--- src/rtl/ittage_update_queue_if.sv ---
// Fetch/backend/predictor-facing bundle of the ITTAGE update queue.
// slave = queue side, master = driver (fetch, backend, predictor harness).
interface ittage_updq_if #(
    parameter int unsigned PLEN           = 32,
    parameter int unsigned ID_W           = 3,
    parameter int unsigned PATH_HIST_BITS = 16
);
    logic [PATH_HIST_BITS-1:0] predict_ctx_o;
    logic                      alloc_valid_i;
    logic [PLEN-1:0]           alloc_pc_i;
    logic [PLEN-1:0]           alloc_target_i;
    logic                      alloc_ready_o;
    logic [ID_W-1:0]           alloc_id_o;
    logic                      resolve_valid_i;
    logic [ID_W-1:0]           resolve_id_i;
    logic [PLEN-1:0]           resolve_target_i;
    logic                      resolve_mispred_i;
    logic                      flush_i;
    logic                      update_valid_o;
    logic [PLEN-1:0]           update_pc_o;
    logic [PATH_HIST_BITS-1:0] update_ctx_o;
    logic [PLEN-1:0]           update_target_o;
    logic [31:0]               perf_update_o;
    logic [31:0]               perf_mispred_o;

    modport slave (
        input  alloc_valid_i, alloc_pc_i, alloc_target_i,
        input  resolve_valid_i, resolve_id_i, resolve_target_i,
        input  resolve_mispred_i, flush_i,
        output predict_ctx_o, alloc_ready_o, alloc_id_o,
        output update_valid_o, update_pc_o, update_ctx_o,
        output update_target_o, perf_update_o, perf_mispred_o
    );

    modport master (
        output alloc_valid_i, alloc_pc_i, alloc_target_i,
        output resolve_valid_i, resolve_id_i, resolve_target_i,
        output resolve_mispred_i, flush_i,
        input  predict_ctx_o, alloc_ready_o, alloc_id_o,
        input  update_valid_o, update_pc_o, update_ctx_o,
        input  update_target_o, perf_update_o, perf_mispred_o
    );
endinterface

--- src/rtl/ittage_update_queue.sv ---
// ITTAGE update queue: speculative path history and in-order update drain.
// Define ITTAGE_UPDQ_PERF_EN to build the update/mispredict perf counters.
module ittage_update_queue #(
    parameter int unsigned PLEN           = 32,
    parameter int unsigned ILEN           = 32,
    parameter int unsigned DEPTH          = 8,
    parameter int unsigned PATH_HIST_BITS = 16,
    parameter int unsigned HIST_SHIFT     = 2
) (
    input logic          clk_i,
    input logic          rst_i,
    ittage_updq_if.slave bus
);
    localparam int unsigned ID_W = $clog2(DEPTH);
    localparam int unsigned LSB  = $clog2(ILEN / 8);

    typedef logic [ID_W:0]           ptr_t;
    typedef logic [ID_W-1:0]         idx_t;
    typedef logic [PATH_HIST_BITS-1:0] hist_t;

    function automatic hist_t shift_hist(hist_t h, logic [PLEN-1:0] t);
        return {h[PATH_HIST_BITS-HIST_SHIFT-1:0], t[LSB+:HIST_SHIFT]};
    endfunction

    logic [DEPTH-1:0] valid_q, valid_d, done_q, done_d;
    ptr_t             head_q, head_d, tail_q, tail_d;
    hist_t            hist_q, hist_d;
    logic [PLEN-1:0]  pc_q  [DEPTH];
    logic [PLEN-1:0]  tgt_q [DEPTH];
    hist_t            ctx_q [DEPTH];

    logic             upd_valid_q;
    logic [PLEN-1:0]  upd_pc_q, upd_tgt_q;
    hist_t            upd_ctx_q;

    idx_t head_idx, tail_idx, rid, rid_off, last_idx;
    idx_t off [DEPTH];
    ptr_t keep;
    logic full, accept, drain, res_ok, mispred, run;
    logic unused_tgt;

    assign head_idx = head_q[ID_W-1:0];
    assign tail_idx = tail_q[ID_W-1:0];
    assign rid      = bus.resolve_id_i;
    assign rid_off  = rid - head_idx;
    assign full     = (head_idx == tail_idx) && (head_q[ID_W] != tail_q[ID_W]);
    assign drain    = valid_q[head_idx] && done_q[head_idx];
    assign res_ok   = bus.resolve_valid_i && valid_q[rid];
    assign mispred  = res_ok && bus.resolve_mispred_i;

    assign bus.alloc_ready_o = !full && !bus.flush_i &&
                               !(bus.resolve_valid_i && bus.resolve_mispred_i);
    assign accept            = bus.alloc_valid_i && bus.alloc_ready_o;
    assign bus.alloc_id_o    = tail_idx;
    assign bus.predict_ctx_o = hist_q;

    assign bus.update_valid_o  = upd_valid_q;
    assign bus.update_pc_o     = upd_pc_q;
    assign bus.update_ctx_o    = upd_ctx_q;
    assign bus.update_target_o = upd_tgt_q;

    assign unused_tgt = ^bus.alloc_target_i;

    always_comb begin
        for (int k = 0; k < DEPTH; k++) begin
            off[k] = idx_t'(k) - head_idx;
        end
    end

    // Flush survivors: the run of resolved entries starting at head.
    always_comb begin
        keep = '0;
        run  = 1'b1;
        for (int k = 0; k < DEPTH; k++) begin
            run = run && valid_q[head_idx + idx_t'(k)]
                      && done_q[head_idx + idx_t'(k)];
            if (run) keep = keep + ptr_t'(1);
        end
    end

    assign last_idx = head_idx + keep[ID_W-1:0] - idx_t'(1);

    always_comb begin
        valid_d = valid_q;
        done_d  = done_q;
        head_d  = head_q;
        tail_d  = tail_q;
        hist_d  = hist_q;
        if (drain) begin
            valid_d[head_idx] = 1'b0;
            head_d            = head_q + ptr_t'(1);
        end
        if (bus.flush_i) begin
            for (int k = 0; k < DEPTH; k++) begin
                if ({1'b0, off[k]} >= keep) valid_d[k] = 1'b0;
            end
            tail_d = head_q + keep;
            if (keep != '0) hist_d = shift_hist(ctx_q[last_idx], tgt_q[last_idx]);
        end else begin
            if (res_ok) done_d[rid] = 1'b1;
            if (mispred) begin
                hist_d = shift_hist(ctx_q[rid], bus.resolve_target_i);
                tail_d = head_q + ptr_t'(rid_off) + ptr_t'(1);
                for (int k = 0; k < DEPTH; k++) begin
                    if (off[k] > rid_off) valid_d[k] = 1'b0;
                end
            end else if (accept) begin
                valid_d[tail_idx] = 1'b1;
                done_d[tail_idx]  = 1'b0;
                tail_d            = tail_q + ptr_t'(1);
                hist_d            = shift_hist(hist_q, bus.alloc_target_i);
            end
        end
    end

    // Payload is only ever read behind a valid bit, so it needs no reset.
    always_ff @(posedge clk_i) begin
        if (accept) begin
            pc_q[tail_idx]  <= bus.alloc_pc_i;
            ctx_q[tail_idx] <= hist_q;
        end
        if (res_ok && !bus.flush_i) tgt_q[rid] <= bus.resolve_target_i;
    end

    always_ff @(posedge clk_i or posedge rst_i) begin
        if (rst_i) begin
            valid_q     <= '0;
            done_q      <= '0;
            head_q      <= '0;
            tail_q      <= '0;
            hist_q      <= '0;
            upd_valid_q <= 1'b0;
            upd_pc_q    <= '0;
            upd_ctx_q   <= '0;
            upd_tgt_q   <= '0;
        end else begin
            valid_q     <= valid_d;
            done_q      <= done_d;
            head_q      <= head_d;
            tail_q      <= tail_d;
            hist_q      <= hist_d;
            upd_valid_q <= drain;
            if (drain) begin
                upd_pc_q  <= pc_q[head_idx];
                upd_ctx_q <= ctx_q[head_idx];
                upd_tgt_q <= tgt_q[head_idx];
            end
        end
    end

`ifdef ITTAGE_UPDQ_PERF_EN
    logic [31:0] perf_upd_q, perf_mis_q;

    always_ff @(posedge clk_i or posedge rst_i) begin
        if (rst_i) begin
            perf_upd_q <= '0;
            perf_mis_q <= '0;
        end else begin
            if (drain) perf_upd_q <= perf_upd_q + 32'd1;
            if (mispred) perf_mis_q <= perf_mis_q + 32'd1;
        end
    end

    assign bus.perf_update_o  = perf_upd_q;
    assign bus.perf_mispred_o = perf_mis_q;
`else
    assign bus.perf_update_o  = '0;
    assign bus.perf_mispred_o = '0;
`endif
endmodule

--- src/flat_wrapper.sv ---
// flat-port wrapper written by rule: the top's interface ports become plain ports
module ittage_update_queue_flat 
#(
    parameter int unsigned PLEN           = 32,
    parameter int unsigned ILEN           = 32,
    parameter int unsigned DEPTH          = 8,
    parameter int unsigned PATH_HIST_BITS = 16,
    parameter int unsigned HIST_SHIFT     = 2
)
  (clk_i, rst_i, bus_alloc_valid_i, bus_alloc_pc_i, bus_alloc_target_i, bus_resolve_valid_i, bus_resolve_id_i, bus_resolve_target_i, bus_resolve_mispred_i, bus_flush_i, bus_predict_ctx_o, bus_alloc_ready_o, bus_alloc_id_o, bus_update_valid_o, bus_update_pc_o, bus_update_ctx_o, bus_update_target_o, bus_perf_update_o, bus_perf_mispred_o);
  ittage_updq_if #(.PLEN(PLEN), .ID_W((3)), .PATH_HIST_BITS(PATH_HIST_BITS)) bus_i ();
  input logic clk_i;
  input logic rst_i;
  input wire logic [$bits(bus_i.alloc_valid_i)-1:0] bus_alloc_valid_i;
  input wire logic [$bits(bus_i.alloc_pc_i)-1:0] bus_alloc_pc_i;
  input wire logic [$bits(bus_i.alloc_target_i)-1:0] bus_alloc_target_i;
  input wire logic [$bits(bus_i.resolve_valid_i)-1:0] bus_resolve_valid_i;
  input wire logic [$bits(bus_i.resolve_id_i)-1:0] bus_resolve_id_i;
  input wire logic [$bits(bus_i.resolve_target_i)-1:0] bus_resolve_target_i;
  input wire logic [$bits(bus_i.resolve_mispred_i)-1:0] bus_resolve_mispred_i;
  input wire logic [$bits(bus_i.flush_i)-1:0] bus_flush_i;
  output wire logic [$bits(bus_i.predict_ctx_o)-1:0] bus_predict_ctx_o;
  output wire logic [$bits(bus_i.alloc_ready_o)-1:0] bus_alloc_ready_o;
  output wire logic [$bits(bus_i.alloc_id_o)-1:0] bus_alloc_id_o;
  output wire logic [$bits(bus_i.update_valid_o)-1:0] bus_update_valid_o;
  output wire logic [$bits(bus_i.update_pc_o)-1:0] bus_update_pc_o;
  output wire logic [$bits(bus_i.update_ctx_o)-1:0] bus_update_ctx_o;
  output wire logic [$bits(bus_i.update_target_o)-1:0] bus_update_target_o;
  output wire logic [$bits(bus_i.perf_update_o)-1:0] bus_perf_update_o;
  output wire logic [$bits(bus_i.perf_mispred_o)-1:0] bus_perf_mispred_o;
  assign bus_i.alloc_valid_i = bus_alloc_valid_i;
  assign bus_i.alloc_pc_i = bus_alloc_pc_i;
  assign bus_i.alloc_target_i = bus_alloc_target_i;
  assign bus_i.resolve_valid_i = bus_resolve_valid_i;
  assign bus_i.resolve_id_i = bus_resolve_id_i;
  assign bus_i.resolve_target_i = bus_resolve_target_i;
  assign bus_i.resolve_mispred_i = bus_resolve_mispred_i;
  assign bus_i.flush_i = bus_flush_i;
  assign bus_predict_ctx_o = bus_i.predict_ctx_o;
  assign bus_alloc_ready_o = bus_i.alloc_ready_o;
  assign bus_alloc_id_o = bus_i.alloc_id_o;
  assign bus_update_valid_o = bus_i.update_valid_o;
  assign bus_update_pc_o = bus_i.update_pc_o;
  assign bus_update_ctx_o = bus_i.update_ctx_o;
  assign bus_update_target_o = bus_i.update_target_o;
  assign bus_perf_update_o = bus_i.perf_update_o;
  assign bus_perf_mispred_o = bus_i.perf_mispred_o;
  ittage_update_queue #(.PLEN(PLEN), .ILEN(ILEN), .DEPTH(DEPTH), .PATH_HIST_BITS(PATH_HIST_BITS), .HIST_SHIFT(HIST_SHIFT)) u_core (.clk_i(clk_i), .rst_i(rst_i), .bus(bus_i));
endmodule
--- config.mk ---
export PLATFORM = ihp-sg13g2
export DESIGN_NAME = ittage_update_queue_flat
export DESIGN_NICKNAME = d
export VERILOG_FILES = /design/src/rtl/ittage_update_queue_if.sv /design/src/rtl/ittage_update_queue.sv /design/src/flat_wrapper.sv
export SDC_FILE = /design/constraint.sdc
export NUM_CORES = 1
export LEC_CHECK = 0
export BUFFER_PORTS_ARGS = -buffer_cell sg13g2_buf_2
export CAP_MARGIN = 5
export CORE_ASPECT_RATIO = 1.1
export CORE_MARGIN = 20
export CORE_UTILIZATION = 57
export CTS_CLUSTER_DIAMETER = 80
export DETAILED_ROUTE_END_ITERATION = 7
export PLACE_DENSITY = 0.79
export REMOVE_ABC_BUFFERS = 1
export SLEW_MARGIN = 20
export SYNTH_ARGS = -nofsm -noshare
export SYNTH_HDL_FRONTEND = slang
export SYNTH_SLANG_ARGS = --single-unit
--- constraint.sdc ---
create_clock -name clk_i -period 3.87 [get_ports clk_i]
set_clock_uncertainty 0.05 [all_clocks]
set_input_delay 0.774 -clock clk_i [delete_from_list [all_inputs] [get_ports clk_i]]
set_output_delay 0.774 -clock clk_i [all_outputs]
set_load 0.05 [all_outputs]
==> flow_summary.rst, run 1 <==
.. list-table::
   :header-rows: 1

   * - Metric
     - Value
   * - Share of synthesized area occupied by flip-flops and latches
     - 0.542
   * - Worst endpoint required time
     - approximately 4.0 ns
   * - Path class of the lowest-slack min-delay path
     - reg2reg
   * - Top cells by area in the synthesized netlist
     - sg13g2_dfrbpq_1 54%, sg13g2_mux2_1 18%, sg13g2_mux4_1 10%
   * - Largest driver fanout on the critical path
     - 8
   * - Total area of multi-input combinational cells
     - approximately 28000 sq um
   * - Via count of the first global-routing pass
     - 26100
   * - Register Area
     - approximately 37000 sq um
   * - Pins over their fanout limit
     - 1
   * - Count of port buffers added during placement
     - around 180
   * - Die outline width
     - roughly 370 microns
   * - Most used standard cell by instance count after synthesis
     - sg13g2_dfrbpq_1
   * - Max incr delay on CP
     - 0.29 ns
   * - Overflow left after global routing
     - 0
   * - Origin of the critical flop-to-flop path
     - u_core.head_q[0]
   * - Highest achievable clock rate
     - approximately 300 MHz
   * - Critical Path Source Type
     - register
   * - P_leak
     - around 3 uW
   * - Relative area change from synthesis to final layout
     - 17.0%
   * - Endpoint of the most critical register-to-register path
     - u_core.bus.predict_ctx_o[13]
   * - Final design instance area without fill
     - ~80000 sq um
   * - Worst supply voltage drop on vdd
     - 0.00530 V
   * - Final-report hold violation count
     - 0
   * - Total wirelength of the detailed-routed design
     - around 130000 microns
   * - Areal power density over the cells
     - approximately 300 nW/um^2
   * - Pre-CTS WS
     - 0.617 ns
   * - Synth top area share
     - 0.542
   * - Half-perimeter wire length after placement
     - between 90000 and 100000 microns
   * - Placed inst area
     - 74600 sq um
   * - Kind of cell adding the most delay to the critical path
     - buffers and inverters
   * - Max-slew violations
     - 0
   * - Well Taps
     - 0
   * - Fill cell instance count of the final layout
     - 5136
   * - Kind of critical path
     - reg2reg
   * - Number of setup violations in the final report
     - 0
   * - Pin count of the biggest net entering global routing
     - 17
   * - Number of instances in the synthesized netlist
     - 2971
   * - Synthesized cell area
     - between 60000 and 70000 sq um
   * - CTS tree
     - built
   * - Ports
     - 270
   * - Number of vias in the routed layout
     - 24800
   * - Average footprint of a synthesized cell
     - between 20 and 25 sq um
   * - CTS Sinks
     - ~760
   * - Worst hold path endpoint
     - u_core.bus.update_pc_o[19]
   * - Std-Cell Core Area
     - roughly 120000 sq um
   * - Reg-to-reg slack, setup
     - roughly 0.55 ns
   * - Synthesis warning total
     - 1
   * - Core Rows
     - 95
   * - Number of buffers inserted during clock tree synthesis
     - about 110
   * - Root buffer cell
     - sg13g2_buf_16
   * - Commonest register cell after synthesis
     - sg13g2_dfrbpq_1
   * - Remaining antenna violation count after routing
     - 0
   * - Count of different cell masters after synthesis
     - 43
   * - CP bufs+invs
     - 6
   * - Number of buffers between clock root and the deepest sink
     - 3
   * - Initial antenna violation count
     - 0
   * - DRC
     - 0
   * - Ratio of cells with drive above 1 in the final layout
     - 0.0908
   * - First-pass detailed-route iteration total
     - 5
   * - Cell depth of the worst hold path
     - 2
   * - Final Hold Slack
     - approximately 0.23 ns
   * - Effective utilization at floorplan
     - 0.579
   * - Vias per Instance
     - approximately 6.3
   * - Cells after DPL
     - 3786
   * - Transition at the pin with the smallest max-transition slack
     - ~0.8 ns
   * - Critical path endpoint category
     - register
   * - Headroom to the max-slew limit
     - 0.675
   * - PostCTS Resize Cnt
     - 0
   * - Die area
     - 150000 sq um
   * - Number of violations of the max-capacitance limit
     - 0
   * - Run status
     - finished, violations left
   * - Post-CTS setup repair buffer count
     - 0
   * - Worst-path clk slew
     - ~0.02 ns
   * - Hold-fix buffers, CTS
     - 0
   * - Post-synthesis register bit count
     - 761
   * - Drt wl/cell
     - 33.9 microns
   * - Layout Nets
     - about 4000
   * - Worst skew pair latency
     - roughly 0.36 ns
   * - Post-route minimum period
     - 3.32 ns
   * - Level count of the clock H-tree
     - 4
   * - Die extent in y
     - 404 microns
   * - Data arrival time of the worst path
     - 3.49 ns
   * - Minimum setup slack in the final design
     - about 0.55 ns
   * - Final period utilization
     - 0.858
   * - Gpl congestion
     - roughly 0.54
   * - Cell type with the largest total area after synthesis
     - sg13g2_dfrbpq_1
   * - Reg2reg path depth
     - 17
   * - All-Layer GR Usage
     - 0.113
   * - Slowest CP cell
     - sg13g2_mux4_1
   * - Hold Startpoint
     - u_core.bus.update_pc_o[19]
   * - Chain of cells forming the critical path
     - inv_2 -> buf_2 -> mux4_1 -> nor2_1 -> a21oi_1 -> nor2_1 -> nor2b_2 -> buf_1 -> nand3_1 -> nand3_1 -> buf_1 -> buf_1 -> buf_1 -> nand3_1 -> nand3_1 -> nand4_1 -> o21ai_1
   * - First-pass GRT wire length
     - 199000 microns
   * - Post-route insts no fill
     - between 3000 and 4000
   * - Initial drt markers
     - about 1400
   * - RSZ-0062 raised after global routing
     - no
   * - Failing checks
     - fanout limit
   * - Synth cell count leaders
     - 761 x sg13g2_dfrbpq_1, 678 x sg13g2_mux2_1, 344 x sg13g2_buf_1, 195 x sg13g2_o21ai_1, 185 x sg13g2_mux4_1
   * - Summed negative setup slack over all endpoints
     - 0 ns
   * - Total inserted antenna cells
     - 0
tightest hold or removal path: cells and delay by family, from the launching register on:
| kind | cells | cell delay, ns |
|---|---|---|
| simple gates | 1 | 0.04 |
| compound gates | 1 | 0.04 |
| flops | 1 | 0.17 |
through the flow:
stage	power, uW	util
floorplan	16800	-
global placement	16900	0.628
detailed placement	17000	0.628
CTS	24300	0.678
global route	24900	0.678
finish	24300	0.678
cell usage in the layout, fill, tap and decap left out, types with 58 or more instances in the layout:
| cell type | Yosys | routed |
|---|---|---|
| sg13g2_buf_16 | 4 | 130 |
| sg13g2_nand2_1 | 146 | 146 |
| sg13g2_o21ai_1 | 195 | 195 |
| sg13g2_dfrbpq_1 | 761 | 761 |
| sg13g2_nor2_1 | 58 | 58 |
| sg13g2_buf_2 | 28 | 202 |
| sg13g2_and2_1 | 99 | 99 |
| sg13g2_a21oi_1 | 145 | 145 |
| sg13g2_nand3_1 | 76 | 76 |
| sg13g2_tielo | 1 | 64 |
| sg13g2_mux2_1 | 678 | 678 |
| sg13g2_mux4_1 | 185 | 185 |
| sg13g2_tiehi | 1 | 640 |
| sg13g2_buf_1 | 344 | 311 |
where the power goes:
group / switching [uW] / internal, uW
Sequential: 676 / 12700
Combinational: 1620 / 1950
Clock: 2410 / 4870
Total: 4710 / 19600
state kept, by name (all words and copies together), names as in the netlist:
| register | count |
|---|---|
| u_core.pc_q | 256 |
| u_core.tgt_q | 256 |
| u_core.ctx_q | 128 |
| u_core.bus.update_pc_o | 32 |
| u_core.bus.update_target_o | 32 |
| u_core.bus.predict_ctx_o | 16 |
| u_core.bus.update_ctx_o | 16 |
| u_core.done_q | 8 |
| u_core.valid_q | 8 |
| u_core.head_q | 4 |
| u_core.tail_q | 4 |
| u_core.bus.update_valid_o | 1 |
worst max path at each step:
stage	cells after the start	to	slack, ns	from
floorplan	10	u_core.bus.predict_ctx_o[1]	-7.82	u_core.head_q[1]
finish	17	u_core.bus.predict_ctx_o[13]	0.55	u_core.head_q[0]
global route	17	u_core.bus.predict_ctx_o[11]	0.38	u_core.head_q[0]
detailed placement	10	u_core.pc_q[1][20]	0.62	bus_resolve_valid_i
global placement	10	u_core.pc_q[1][25]	0.57	bus_resolve_valid_i
CTS	17	u_core.bus.predict_ctx_o[13]	0.67	u_core.head_q[0]
cell type report:
class | instances | area share
inverter | 23 | 0.00158
sequential | 761 | 0.463
clock inverter | 3 | 0.000361
tie | 704 | 0.0635
timing repair buffer | 517 | 0.0516
multi-input combinational | 1781 | 0.347
clock buffer | 130 | 0.0733
layer usage:
metal | GRT usage | wire length (microns) | share of wire | vias up
Metal5 | 0 | 43 | 0.00032 | -
Metal4 | 0.00329 | 5510 | 0.042 | 4
Metal3 | 0.181 | 59000 | 0.44 | 774
Metal2 | 0.275 | 68200 | 0.51 | 11400
Metal1 | - | - | - | 12600
cell families after synthesis:
group | synth area share
other cells | 0.000211
compound gates | 0.0583
simple gates | 0.0610
buf+inv | 0.0526
flops | 0.542
mux | 0.282
xor+xnor | 0.00422
Power figures use the tool's default switching activity.
==> inputs of run 2 (changes only) <==
CELL_PAD_IN_SITES_DETAIL_PLACEMENT = 1   (was default)
CELL_PAD_IN_SITES_GLOBAL_PLACEMENT = 1   (was default)
CORE_UTILIZATION = 51   (was 57)
PLACE_DENSITY = default   (was 0.79)
PLACE_DENSITY_LB_ADDON = 0.1   (was default)
==> flow_summary.rst, run 2 (synthesis results as in run 1) <==
.. list-table::
   :header-rows: 1

   * - Metric
     - Value
   * - Run status
     - finished, violations left (unchanged)
   * - Failing checks
     - fanout limit (unchanged)
   * - Total wirelength of the detailed-routed design
     - 149000 microns (was 133000 microns)
   * - Data arrival time of the worst path
     - 3.51 ns (was 3.49 ns)
   * - First-pass GRT wire length
     - 222000 microns (was 199000 microns)
   * - Total inserted antenna cells
     - 0 (unchanged)
   * - Overflow left after global routing
     - 0 (unchanged)
   * - Post-layout util
     - 0.598 (was 0.678)
   * - Chain of cells forming the critical path
     - buf_1 -> nor2b_1 -> a22oi_1 -> a21o_1 -> a21o_1 -> a21oi_1 -> nor2b_2 -> buf_1 -> or3_1 -> nand3_1 -> buf_1 -> buf_1 -> buf_1 -> nand3_1 -> nand3_1 -> nand4_1 -> o21ai_1 (was inv_2 -> buf_2 -> mux4_1 -> nor2_1 -> a21oi_1 -> nor2_1 -> nor2b_2 -> buf_1 -> nand3_1 -> nand3_1 -> buf_1 -> buf_1 -> buf_1 -> nand3_1 -> nand3_1 -> nand4_1 -> o21ai_1)
   * - Via count of the first global-routing pass
     - 27600 (was 26100)
   * - Transition at the pin with the smallest max-transition slack
     - 0.816 ns (about the same)
   * - Areal power density over the cells
     - 296 nW/um^2 (was 302 nW/um^2)
   * - PostCTS Resize Cnt
     - 0 (unchanged)
   * - Drt wl/cell
     - 38.0 microns (was 33.9 microns)
   * - Cells after DPL
     - 3797 (was 3786)
   * - Effective utilization at floorplan
     - 0.515 (was 0.579)
   * - Post-route minimum period
     - 3.34 ns (was 3.32 ns)
   * - Ports
     - 270 (unchanged)
   * - DR WL Metal4
     - 4310 microns (was 5510 microns)
   * - Initial drt markers
     - 1331 (was 1427)
   * - CP bufs+invs
     - 5 (was 6)
   * - Hold-fix buffers, CTS
     - 0 (unchanged)
   * - RSZ-0062 raised after global routing
     - no (unchanged)
   * - Pins over their fanout limit
     - 1 (unchanged)
   * - Vias per Instance
     - 6.48 (was 6.33)
   * - Final period utilization
     - 0.863 (was 0.858)
   * - Slowest CP cell
     - sg13g2_buf_1 (was sg13g2_mux4_1)
   * - Most frequent cells in the layout
     - 761 x sg13g2_dfrbpq_1, 678 x sg13g2_mux2_1, 640 x sg13g2_tiehi (unchanged)
   * - Critical path destination
     - u_core.bus.predict_ctx_o[5] (was u_core.bus.predict_ctx_o[13])
   * - Critical Path Source Type
     - register (unchanged)
   * - Fill cell instance count of the final layout
     - 7624 (was 5136)
   * - Worst-path clk slew
     - 0.03 ns (was 0.02 ns)
   * - Headroom to the max-slew limit
     - 0.675 (about the same)
   * - Std-Cell Core Area
     - 134000 sq um (was 119000 sq um)
   * - Post-route insts no fill
     - 3912 (was 3919)
   * - Metal3 layer wire length in the routed design
     - 62100 microns (was 59000 microns)
   * - Worst endpoint required time
     - 4.04 ns (about the same)
   * - Metal2 Routed Length
     - 82200 microns (was 68200 microns)
   * - Number of buffers between clock root and the deepest sink
     - 3 (unchanged)
   * - Gpl congestion
     - 0.533 (was 0.538)
   * - Endpoint of the most critical register-to-register path
     - u_core.bus.predict_ctx_o[5] (was u_core.bus.predict_ctx_o[13])
   * - Kind of critical path
     - reg2reg (unchanged)
   * - CTS Sinks
     - 761 (unchanged)
   * - Worst skew pair latency
     - 0.35 ns (was 0.36 ns)
   * - Relative area change from synthesis to final layout
     - 16.1% (was 17.0%)
   * - Remaining antenna violation count after routing
     - 0 (unchanged)
   * - Number of vias in the routed layout
     - 25300 (was 24800)
   * - CTS tree
     - built (unchanged)
   * - Number of setup violations in the final report
     - 0 (unchanged)
   * - Root buffer cell
     - sg13g2_buf_16 (unchanged)
   * - First-pass detailed-route iteration total
     - 5 (unchanged)
   * - P_leak
     - 3.53 uW (was 2.95 uW)
   * - Leading cell type in the layout, fill and taps excluded
     - sg13g2_dfrbpq_1 (unchanged)
   * - Number of violations of the max-capacitance limit
     - 0 (unchanged)
   * - Path class of the lowest-slack min-delay path
     - reg2reg (unchanged)
   * - Summed negative setup slack over all endpoints
     - 0 ns (unchanged)
   * - Pin count of the biggest net entering global routing
     - 17 (unchanged)
   * - Initial antenna violation count
     - 0 (unchanged)
   * - Pre-CTS WS
     - 0.640 ns (was 0.617 ns)
   * - Max incr delay on CP
     - 0.36 ns (was 0.29 ns)
   * - Post-CTS setup repair buffer count
     - 0 (unchanged)
   * - Final-report hold violation count
     - 0 (unchanged)
   * - Origin of the worst setup path
     - u_core.head_q[0] (unchanged)
   * - Die area
     - 166000 sq um (was 150000 sq um)
   * - Worst supply voltage drop on vdd
     - 0.00922 V (was 0.00530 V)
   * - Die outline width
     - 390 microns (was 371 microns)
   * - Reg-to-reg slack, setup
     - 0.53 ns (was 0.55 ns)
   * - Origin of the critical flop-to-flop path
     - u_core.head_q[0] (unchanged)
   * - Reg2reg path depth
     - 17 (unchanged)
   * - Well Taps
     - 0 (unchanged)
   * - Core Rows
     - 101 (was 95)
   * - Max-slew violations
     - 0 (unchanged)
   * - Kind of cell adding the most delay to the critical path
     - buffers and inverters (unchanged)
   * - Largest registers
     - u_core.pc_q: 256 flops, u_core.tgt_q: 256 flops, u_core.ctx_q: 128 flops (unchanged)
   * - Highest achievable clock rate
     - 299 MHz (was 301 MHz)
   * - All-Layer GR Usage
     - 0.114 (was 0.113)
   * - Half-perimeter wire length after placement
     - 114000 microns (was 98800 microns)
   * - Critical path endpoint category
     - register (unchanged)
   * - Number of buffers inserted during clock tree synthesis
     - 113 (was 114)
   * - Die extent in y
     - 425 microns (was 404 microns)
   * - Count of port buffers added during placement
     - 175 (unchanged)
   * - Critical path's most frequent cell
     - sg13g2_buf_1
   * - Largest driver fanout on the critical path
     - 8 (unchanged)
   * - Level count of the clock H-tree
     - 4 (unchanged)
   * - Minimum setup slack in the final design
     - 0.528 ns (was 0.549 ns)
   * - Number of stages on the worst setup path
     - 17 (unchanged)
   * - DRC
     - 0 (unchanged)
   * - Layout Nets
     - 4017 (was 4007)
   * - Ratio of cells with drive above 1 in the final layout
     - 0.0884 (was 0.0908)
run 2: changes by cell type in the layout (fill, tap and decap cells not counted):
cell / previous run / this run
sg13g2_buf_16: 130 / 114
sg13g2_buf_1: 311 / 314
sg13g2_buf_2: 202 / 205
sg13g2_buf_8: 1 / 4
sg13g2_buf_4: 3 / 5
sg13g2_inv_4: 2 / 0
run 2: worst register-to-register path, stage delays in order, from the launching register on:
cell and delay [ns]:
sg13g2_dfrbpq_1 0.34, sg13g2_buf_1 0.37, sg13g2_nor2b_1 0.24, sg13g2_a22oi_1 0.11, sg13g2_a21o_1 0.15, sg13g2_a21o_1 0.14, sg13g2_a21oi_1 0.11, sg13g2_nor2b_2 0.10
sg13g2_buf_1 0.15, sg13g2_or3_1 0.21, sg13g2_nand3_1 0.11, sg13g2_buf_1 0.15, sg13g2_buf_1 0.27, sg13g2_buf_1 0.26, sg13g2_nand3_1 0.14, sg13g2_nand3_1 0.07
sg13g2_nand4_1 0.14, sg13g2_o21ai_1 0.11
run 2: area by class of cell:
type / count / area [sq um] / area share
Tie cell: 704 / 5110 / 0.0640
Inverter: 23 / 127 / 0.00159
Clock inverter: 1 / 7.26 / 0.0000908
Sequential cell: 761 / 37300 / 0.467
Multi-Input combinational cell: 1781 / 27900 / 0.349
Clock buffer: 114 / 5170 / 0.0647
Timing Repair Buffer: 528 / 4310 / 0.0539
run 2: worst min-delay path by stage:
stage	start	slack, ns	to	cells past startpoint
6_report	u_core.bus.update_ctx_o[14]	0.23	u_core.bus.update_ctx_o[14]	2
5_1_grt	u_core.bus.update_pc_o[0]	0.24	u_core.bus.update_pc_o[0]	2
4_1_cts	u_core.bus.update_pc_o[19]	0.23	u_core.bus.update_pc_o[19]	2
3_5_place_dp	u_core.bus.update_pc_o[6]	0.23	u_core.bus.update_pc_o[6]	2
3_3_place_gp	u_core.bus.update_ctx_o[2]	0.22	u_core.bus.update_ctx_o[2]	2
2_1_floorplan	u_core.ctx_q[0][1]	0.23	u_core.ctx_q[0][1]	2
run 2: power by group:
group	internal, uW	switching [uW]
Sequential	12700	682
Combinational	1960	1690
Clock	4280	2280
Total	19000	4650
run 2: stage by stage:
step	power, uW	instance area, sq um	hold slack, ns
2_1_floorplan	16800	70400	0.231
3_3_place_gp	17000	74700	0.220
3_5_place_dp	17100	74700	0.225
4_1_cts	23700	79900	0.232
5_1_grt	24300	79900	0.243
6_report	23600	79900	0.229
run 2: metal layers:
metal,vias up,share of wire,global-route usage
Metal5,-,0.000074,0
Metal4,6,0.029,0.00255
Metal3,570,0.42,0.172
Metal2,12100,0.55,0.293
Metal1,12700,-,-
==> inputs of run 3 (changes only) <==
ABC_AREA = 1   (was default)
CORE_UTILIZATION = 48   (was 51)
==> flow_summary.rst, run 3 <==
.. list-table::
   :header-rows: 1

   * - Metric
     - Value
   * - Run status
     - finished, violations left (unchanged)
   * - Failing checks
     - fanout limit (unchanged)
   * - Layout Nets
     - 5113 (was 4017)
   * - Worst supply voltage drop on vdd
     - 0.0129 V (was 0.00922 V)
   * - Synthesis warning total
     - 1 (unchanged)
   * - Max incr delay on CP
     - 0.28 ns (was 0.36 ns)
   * - Synth cell count leaders
     - 761 x sg13g2_dfrbpq_1, 557 x sg13g2_nand2_1, 437 x sg13g2_o21ai_1, 418 x sg13g2_a21oi_1, 367 x sg13g2_buf_1 (was 761 x sg13g2_dfrbpq_1, 678 x sg13g2_mux2_1, 344 x sg13g2_buf_1, 195 x sg13g2_o21ai_1, 185 x sg13g2_mux4_1)
   * - CTS tree
     - built (unchanged)
   * - Origin of the worst setup path
     - u_core.head_q[1] (was u_core.head_q[0])
   * - All-Layer GR Usage
     - 0.123 (was 0.114)
   * - Std-Cell Core Area
     - 135000 sq um (was 134000 sq um)
   * - CP bufs+invs
     - 5 (unchanged)
   * - Number of instances in the synthesized netlist
     - 3945 (was 2971)
   * - Remaining antenna violation count after routing
     - 0 (unchanged)
   * - Reg2reg path depth
     - 23 (was 17)
   * - Most used standard cell by instance count after synthesis
     - sg13g2_dfrbpq_1 (unchanged)
   * - CTS Sinks
     - 761 (unchanged)
   * - Die extent in y
     - 428 microns (was 425 microns)
   * - Post-synthesis register bit count
     - 761 (unchanged)
   * - Worst-path clk slew
     - 0.02 ns (was 0.03 ns)
   * - Pin count of the biggest net entering global routing
     - 17 (unchanged)
   * - P_leak
     - 3.47 uW (was 3.53 uW)
   * - Final design instance area without fill
     - 78500 sq um (was 79900 sq um)
   * - Commonest register cell after synthesis
     - sg13g2_dfrbpq_1 (unchanged)
   * - Die outline width
     - 393 microns (was 390 microns)
   * - Number of buffers inserted during clock tree synthesis
     - 114 (was 113)
   * - Internal power
     - 22600 uW (was 19000 uW)
   * - Final-report hold violation count
     - 0 (unchanged)
   * - Switching share of total power
     - 0.302 (was 0.197)
   * - Power share of the sequential group
     - 0.486 (was 0.568)
   * - Via count of the first global-routing pass
     - 32200 (was 27600)
   * - Initial drt markers
     - 1500 (was 1331)
   * - Placed inst area
     - 72500 sq um (was 74700 sq um)
   * - Share of synthesized area occupied by flip-flops and latches
     - 0.568 (was 0.542)
   * - Number of vias in the routed layout
     - 31100 (was 25300)
   * - Number of stages on the worst setup path
     - 23 (was 17)
   * - Kind of cell adding the most delay to the critical path
     - simple AND/OR/NAND/NOR gates (was buffers and inverters)
   * - Slowest CP cell
     - sg13g2_xor2_1 (was sg13g2_buf_1)
   * - Worst endpoint required time
     - 4.05 ns (was 4.04 ns)
   * - Critical Path Source Type
     - register (unchanged)
   * - Number of violations of the max-capacitance limit
     - 0 (unchanged)
   * - Critical path endpoint category
     - register (unchanged)
   * - Final period utilization
     - 0.876 (was 0.863)
   * - Count of port buffers added during placement
     - 175 (unchanged)
   * - Portion of total power attributed to the clock network
     - 0.227 (was 0.278)
   * - Kind of critical path
     - reg2reg (unchanged)
   * - Synthesized cell area
     - 65700 sq um (was 68800 sq um)
   * - Ratio of cells with drive above 1 in the final layout
     - 0.0708 (was 0.0884)
   * - Hold-fix buffers, CTS
     - 0 (unchanged)
   * - Relative area change from synthesis to final layout
     - 19.5% (was 16.1%)
   * - Areal power density over the cells
     - 412 nW/um^2 (was 296 nW/um^2)
   * - Worst skew pair latency
     - 0.36 ns (was 0.35 ns)
   * - Post-route minimum period
     - 3.39 ns (was 3.34 ns)
   * - Max-slew violations
     - 0 (unchanged)
   * - Data arrival time of the worst path
     - 3.57 ns (was 3.51 ns)
   * - Number of setup violations in the final report
     - 0 (unchanged)
   * - Leading cell type in the layout, fill and taps excluded
     - sg13g2_dfrbpq_1 (unchanged)
   * - Final Hold Slack
     - 0.237 ns (was 0.229 ns)
   * - Initial antenna violation count
     - 0 (unchanged)
   * - Largest registers
     - u_core.pc_q: 256 flops, u_core.tgt_q: 256 flops, u_core.ctx_q: 128 flops (unchanged)
   * - Die area
     - 168000 sq um (was 166000 sq um)
   * - Average footprint of a synthesized cell
     - 16.6 sq um (was 23.2 sq um)
   * - First-pass GRT wire length
     - 244000 microns (was 222000 microns)
   * - Drt wl/cell
     - 32.3 microns (was 38.0 microns)
   * - Hold Startpoint
     - u_core.tgt_q[2][20] (was u_core.bus.update_ctx_o[14])
   * - Total inserted antenna cells
     - 0 (unchanged)
   * - Effective utilization at floorplan
     - 0.488 (was 0.515)
   * - Highest achievable clock rate
     - 295 MHz (was 299 MHz)
   * - Critical path's most frequent cell
     - sg13g2_nand2_2 (was sg13g2_buf_1)
   * - Summed negative setup slack over all endpoints
     - 0 ns (unchanged)
   * - Logic pwr share
     - 0.288 (was 0.154)
   * - Overflow left after global routing
     - 0 (unchanged)
   * - Core Rows
     - 101 (unchanged)
   * - Transition at the pin with the smallest max-transition slack
     - 0.877 ns (was 0.816 ns)
   * - Most frequent cells in the layout
     - 761 x sg13g2_dfrbpq_1, 640 x sg13g2_tiehi, 557 x sg13g2_nand2_1 (was 761 x sg13g2_dfrbpq_1, 678 x sg13g2_mux2_1, 640 x sg13g2_tiehi)
   * - Path class of the lowest-slack min-delay path
     - reg2reg (unchanged)
   * - Power spent charging and discharging nets
     - 9760 uW (was 4650 uW)
   * - Headroom to the max-slew limit
     - 0.650 (was 0.675)
   * - Half-perimeter wire length after placement
     - 123000 microns (was 114000 microns)
   * - Count of different cell masters after synthesis
     - 37 (was 43)
   * - Well Taps
     - 0 (unchanged)
   * - Level count of the clock H-tree
     - 4 (unchanged)
   * - Origin of the critical flop-to-flop path
     - u_core.head_q[1] (was u_core.head_q[0])
   * - Top cells by area in the synthesized netlist
     - sg13g2_dfrbpq_1 57%, sg13g2_nand2_1 6.2%, sg13g2_o21ai_1 6.0% (was sg13g2_dfrbpq_1 54%, sg13g2_mux2_1 18%, sg13g2_mux4_1 10%)
   * - First-pass detailed-route iteration total
     - 5 (unchanged)
   * - Pins over their fanout limit
     - 1 (unchanged)
   * - Vias per Instance
     - 6.19 (was 6.48)
   * - Cell depth of the worst hold path
     - 2 (unchanged)
   * - Synth top area share
     - 0.568 (was 0.542)
   * - RSZ-0062 raised after global routing
     - no (unchanged)
   * - Gpl congestion
     - 0.499 (was 0.533)
   * - Ports
     - 270 (unchanged)
   * - Cell type with the largest total area after synthesis
     - sg13g2_dfrbpq_1 (unchanged)
   * - DRC
     - 0 (unchanged)
   * - Chain of cells forming the critical path
     - buf_1 -> buf_1 -> xor2_1 -> nand3_1 -> nand2_1 -> nand2_2 -> nor2_2 -> nand3_1 -> nor3_2 -> nor2b_2 -> nand2_2 -> nand2_2 -> inv_2 -> nand2_2 -> nand2_2 -> buf_1 -> buf_1 -> a21oi_1 -> o21ai_1 -> nand2_1 -> nand2_1 -> nor2b_1 -> nor2_1 (was buf_1 -> nor2b_1 -> a22oi_1 -> a21o_1 -> a21o_1 -> a21oi_1 -> nor2b_2 -> buf_1 -> or3_1 -> nand3_1 -> buf_1 -> buf_1 -> buf_1 -> nand3_1 -> nand3_1 -> nand4_1 -> o21ai_1)
   * - Largest driver fanout on the critical path
     - 8 (unchanged)
   * - Total wirelength of the detailed-routed design
     - 163000 microns (was 149000 microns)
   * - Number of buffers between clock root and the deepest sink
     - 3 (unchanged)
   * - Root buffer cell
     - sg13g2_buf_16 (unchanged)
[run 3: cell types whose count changed after synthesis, moves of 79 or more]
cell	previous run	this run
sg13g2_o21ai_1	195	437
sg13g2_inv_1	22	190
sg13g2_nand3_1	76	155
sg13g2_nand2_1	146	557
sg13g2_nor2_1	58	350
sg13g2_a22oi_1	40	236
sg13g2_a21oi_1	145	418
sg13g2_mux4_1	185	0
sg13g2_mux2_1	678	82
sg13g2_a221oi_1	25	141
[run 3: metal layers]
metal | global-route usage | wire [microns]
Metal3 | 0.190 | 69400
Metal4 | 0.00186 | 5650
Metal2 | 0.312 | 87400
Metal5 | 0 | 139
[run 3: path summary, 6_finish.rpt]
| kind | endpoint | slack (ns) |
|---|---|---|
| min in group asynchronous | u_core.bus.update_target_o[3] | 1.00 |
| worst min register to register | u_core.tgt_q[2][20] | 0.24 |
| worst max-delay path | u_core.bus.predict_ctx_o[0] | 0.48 |
| worst max register to register | u_core.bus.predict_ctx_o[0] | 0.48 |
| worst min-delay path | u_core.tgt_q[2][20] | 0.24 |
| max in group asynchronous | u_core.bus.predict_ctx_o[11] | 2.03 |
[run 3: logic make-up after synthesis]
kind of cell           after synthesis  synth area share
AO/OA/AOI/OAI                     1241             0.190
AND/OR/NAND/NOR                   1236             0.148
flip-flops                         761             0.568
buffers and inverters              610            0.0685
multiplexers                        82            0.0227
XOR/XNOR                            13           0.00287
other                                2          0.000221
[run 3: layout make-up]
type                       instances  area, sq um
fill                            8766        56000
sequential                       761        37300
multi-input combinational       2572        23900
clock buffer                     131         5900
timing repair buffer             656         5160
tie                              704         5110
inverter                         199         1120
clock inverter                     5         34.5
[run 3: worst min-delay path, stage by stage (launching register included)]
cell and delay, ns:
sg13g2_dfrbpq_1 0.17, sg13g2_nand2_1 0.04, sg13g2_o21ai_1 0.04
[run 3: through the flow]
stage               setup slack [ns]  cells  total power, uW  utilization
detailed placement             0.301   4890            25000        0.539
global route                   0.207   5028            33900        0.583
global placement               0.431   4890            24700        0.539
floorplan                      -3.05   4236            21700            -
CTS                            0.273   5026            32400        0.583
finish                         0.481   5028            32300        0.583
[run 3: timing repair]
action / CTS / global route
gates resized for setup: 0 / 0
setup buffers: 0 / 2
setup endpoints to repair: 0 / 5
[run 3: power groups by stage]
stage	clock network [uW]	registers, uW	logic, uW
global placement	0	15700	8990
floorplan	0	16100	5540
CTS	7360	15700	9300
finish	7330	15700	9300
detailed placement	0	15800	9230
global route	7640	15900	10300
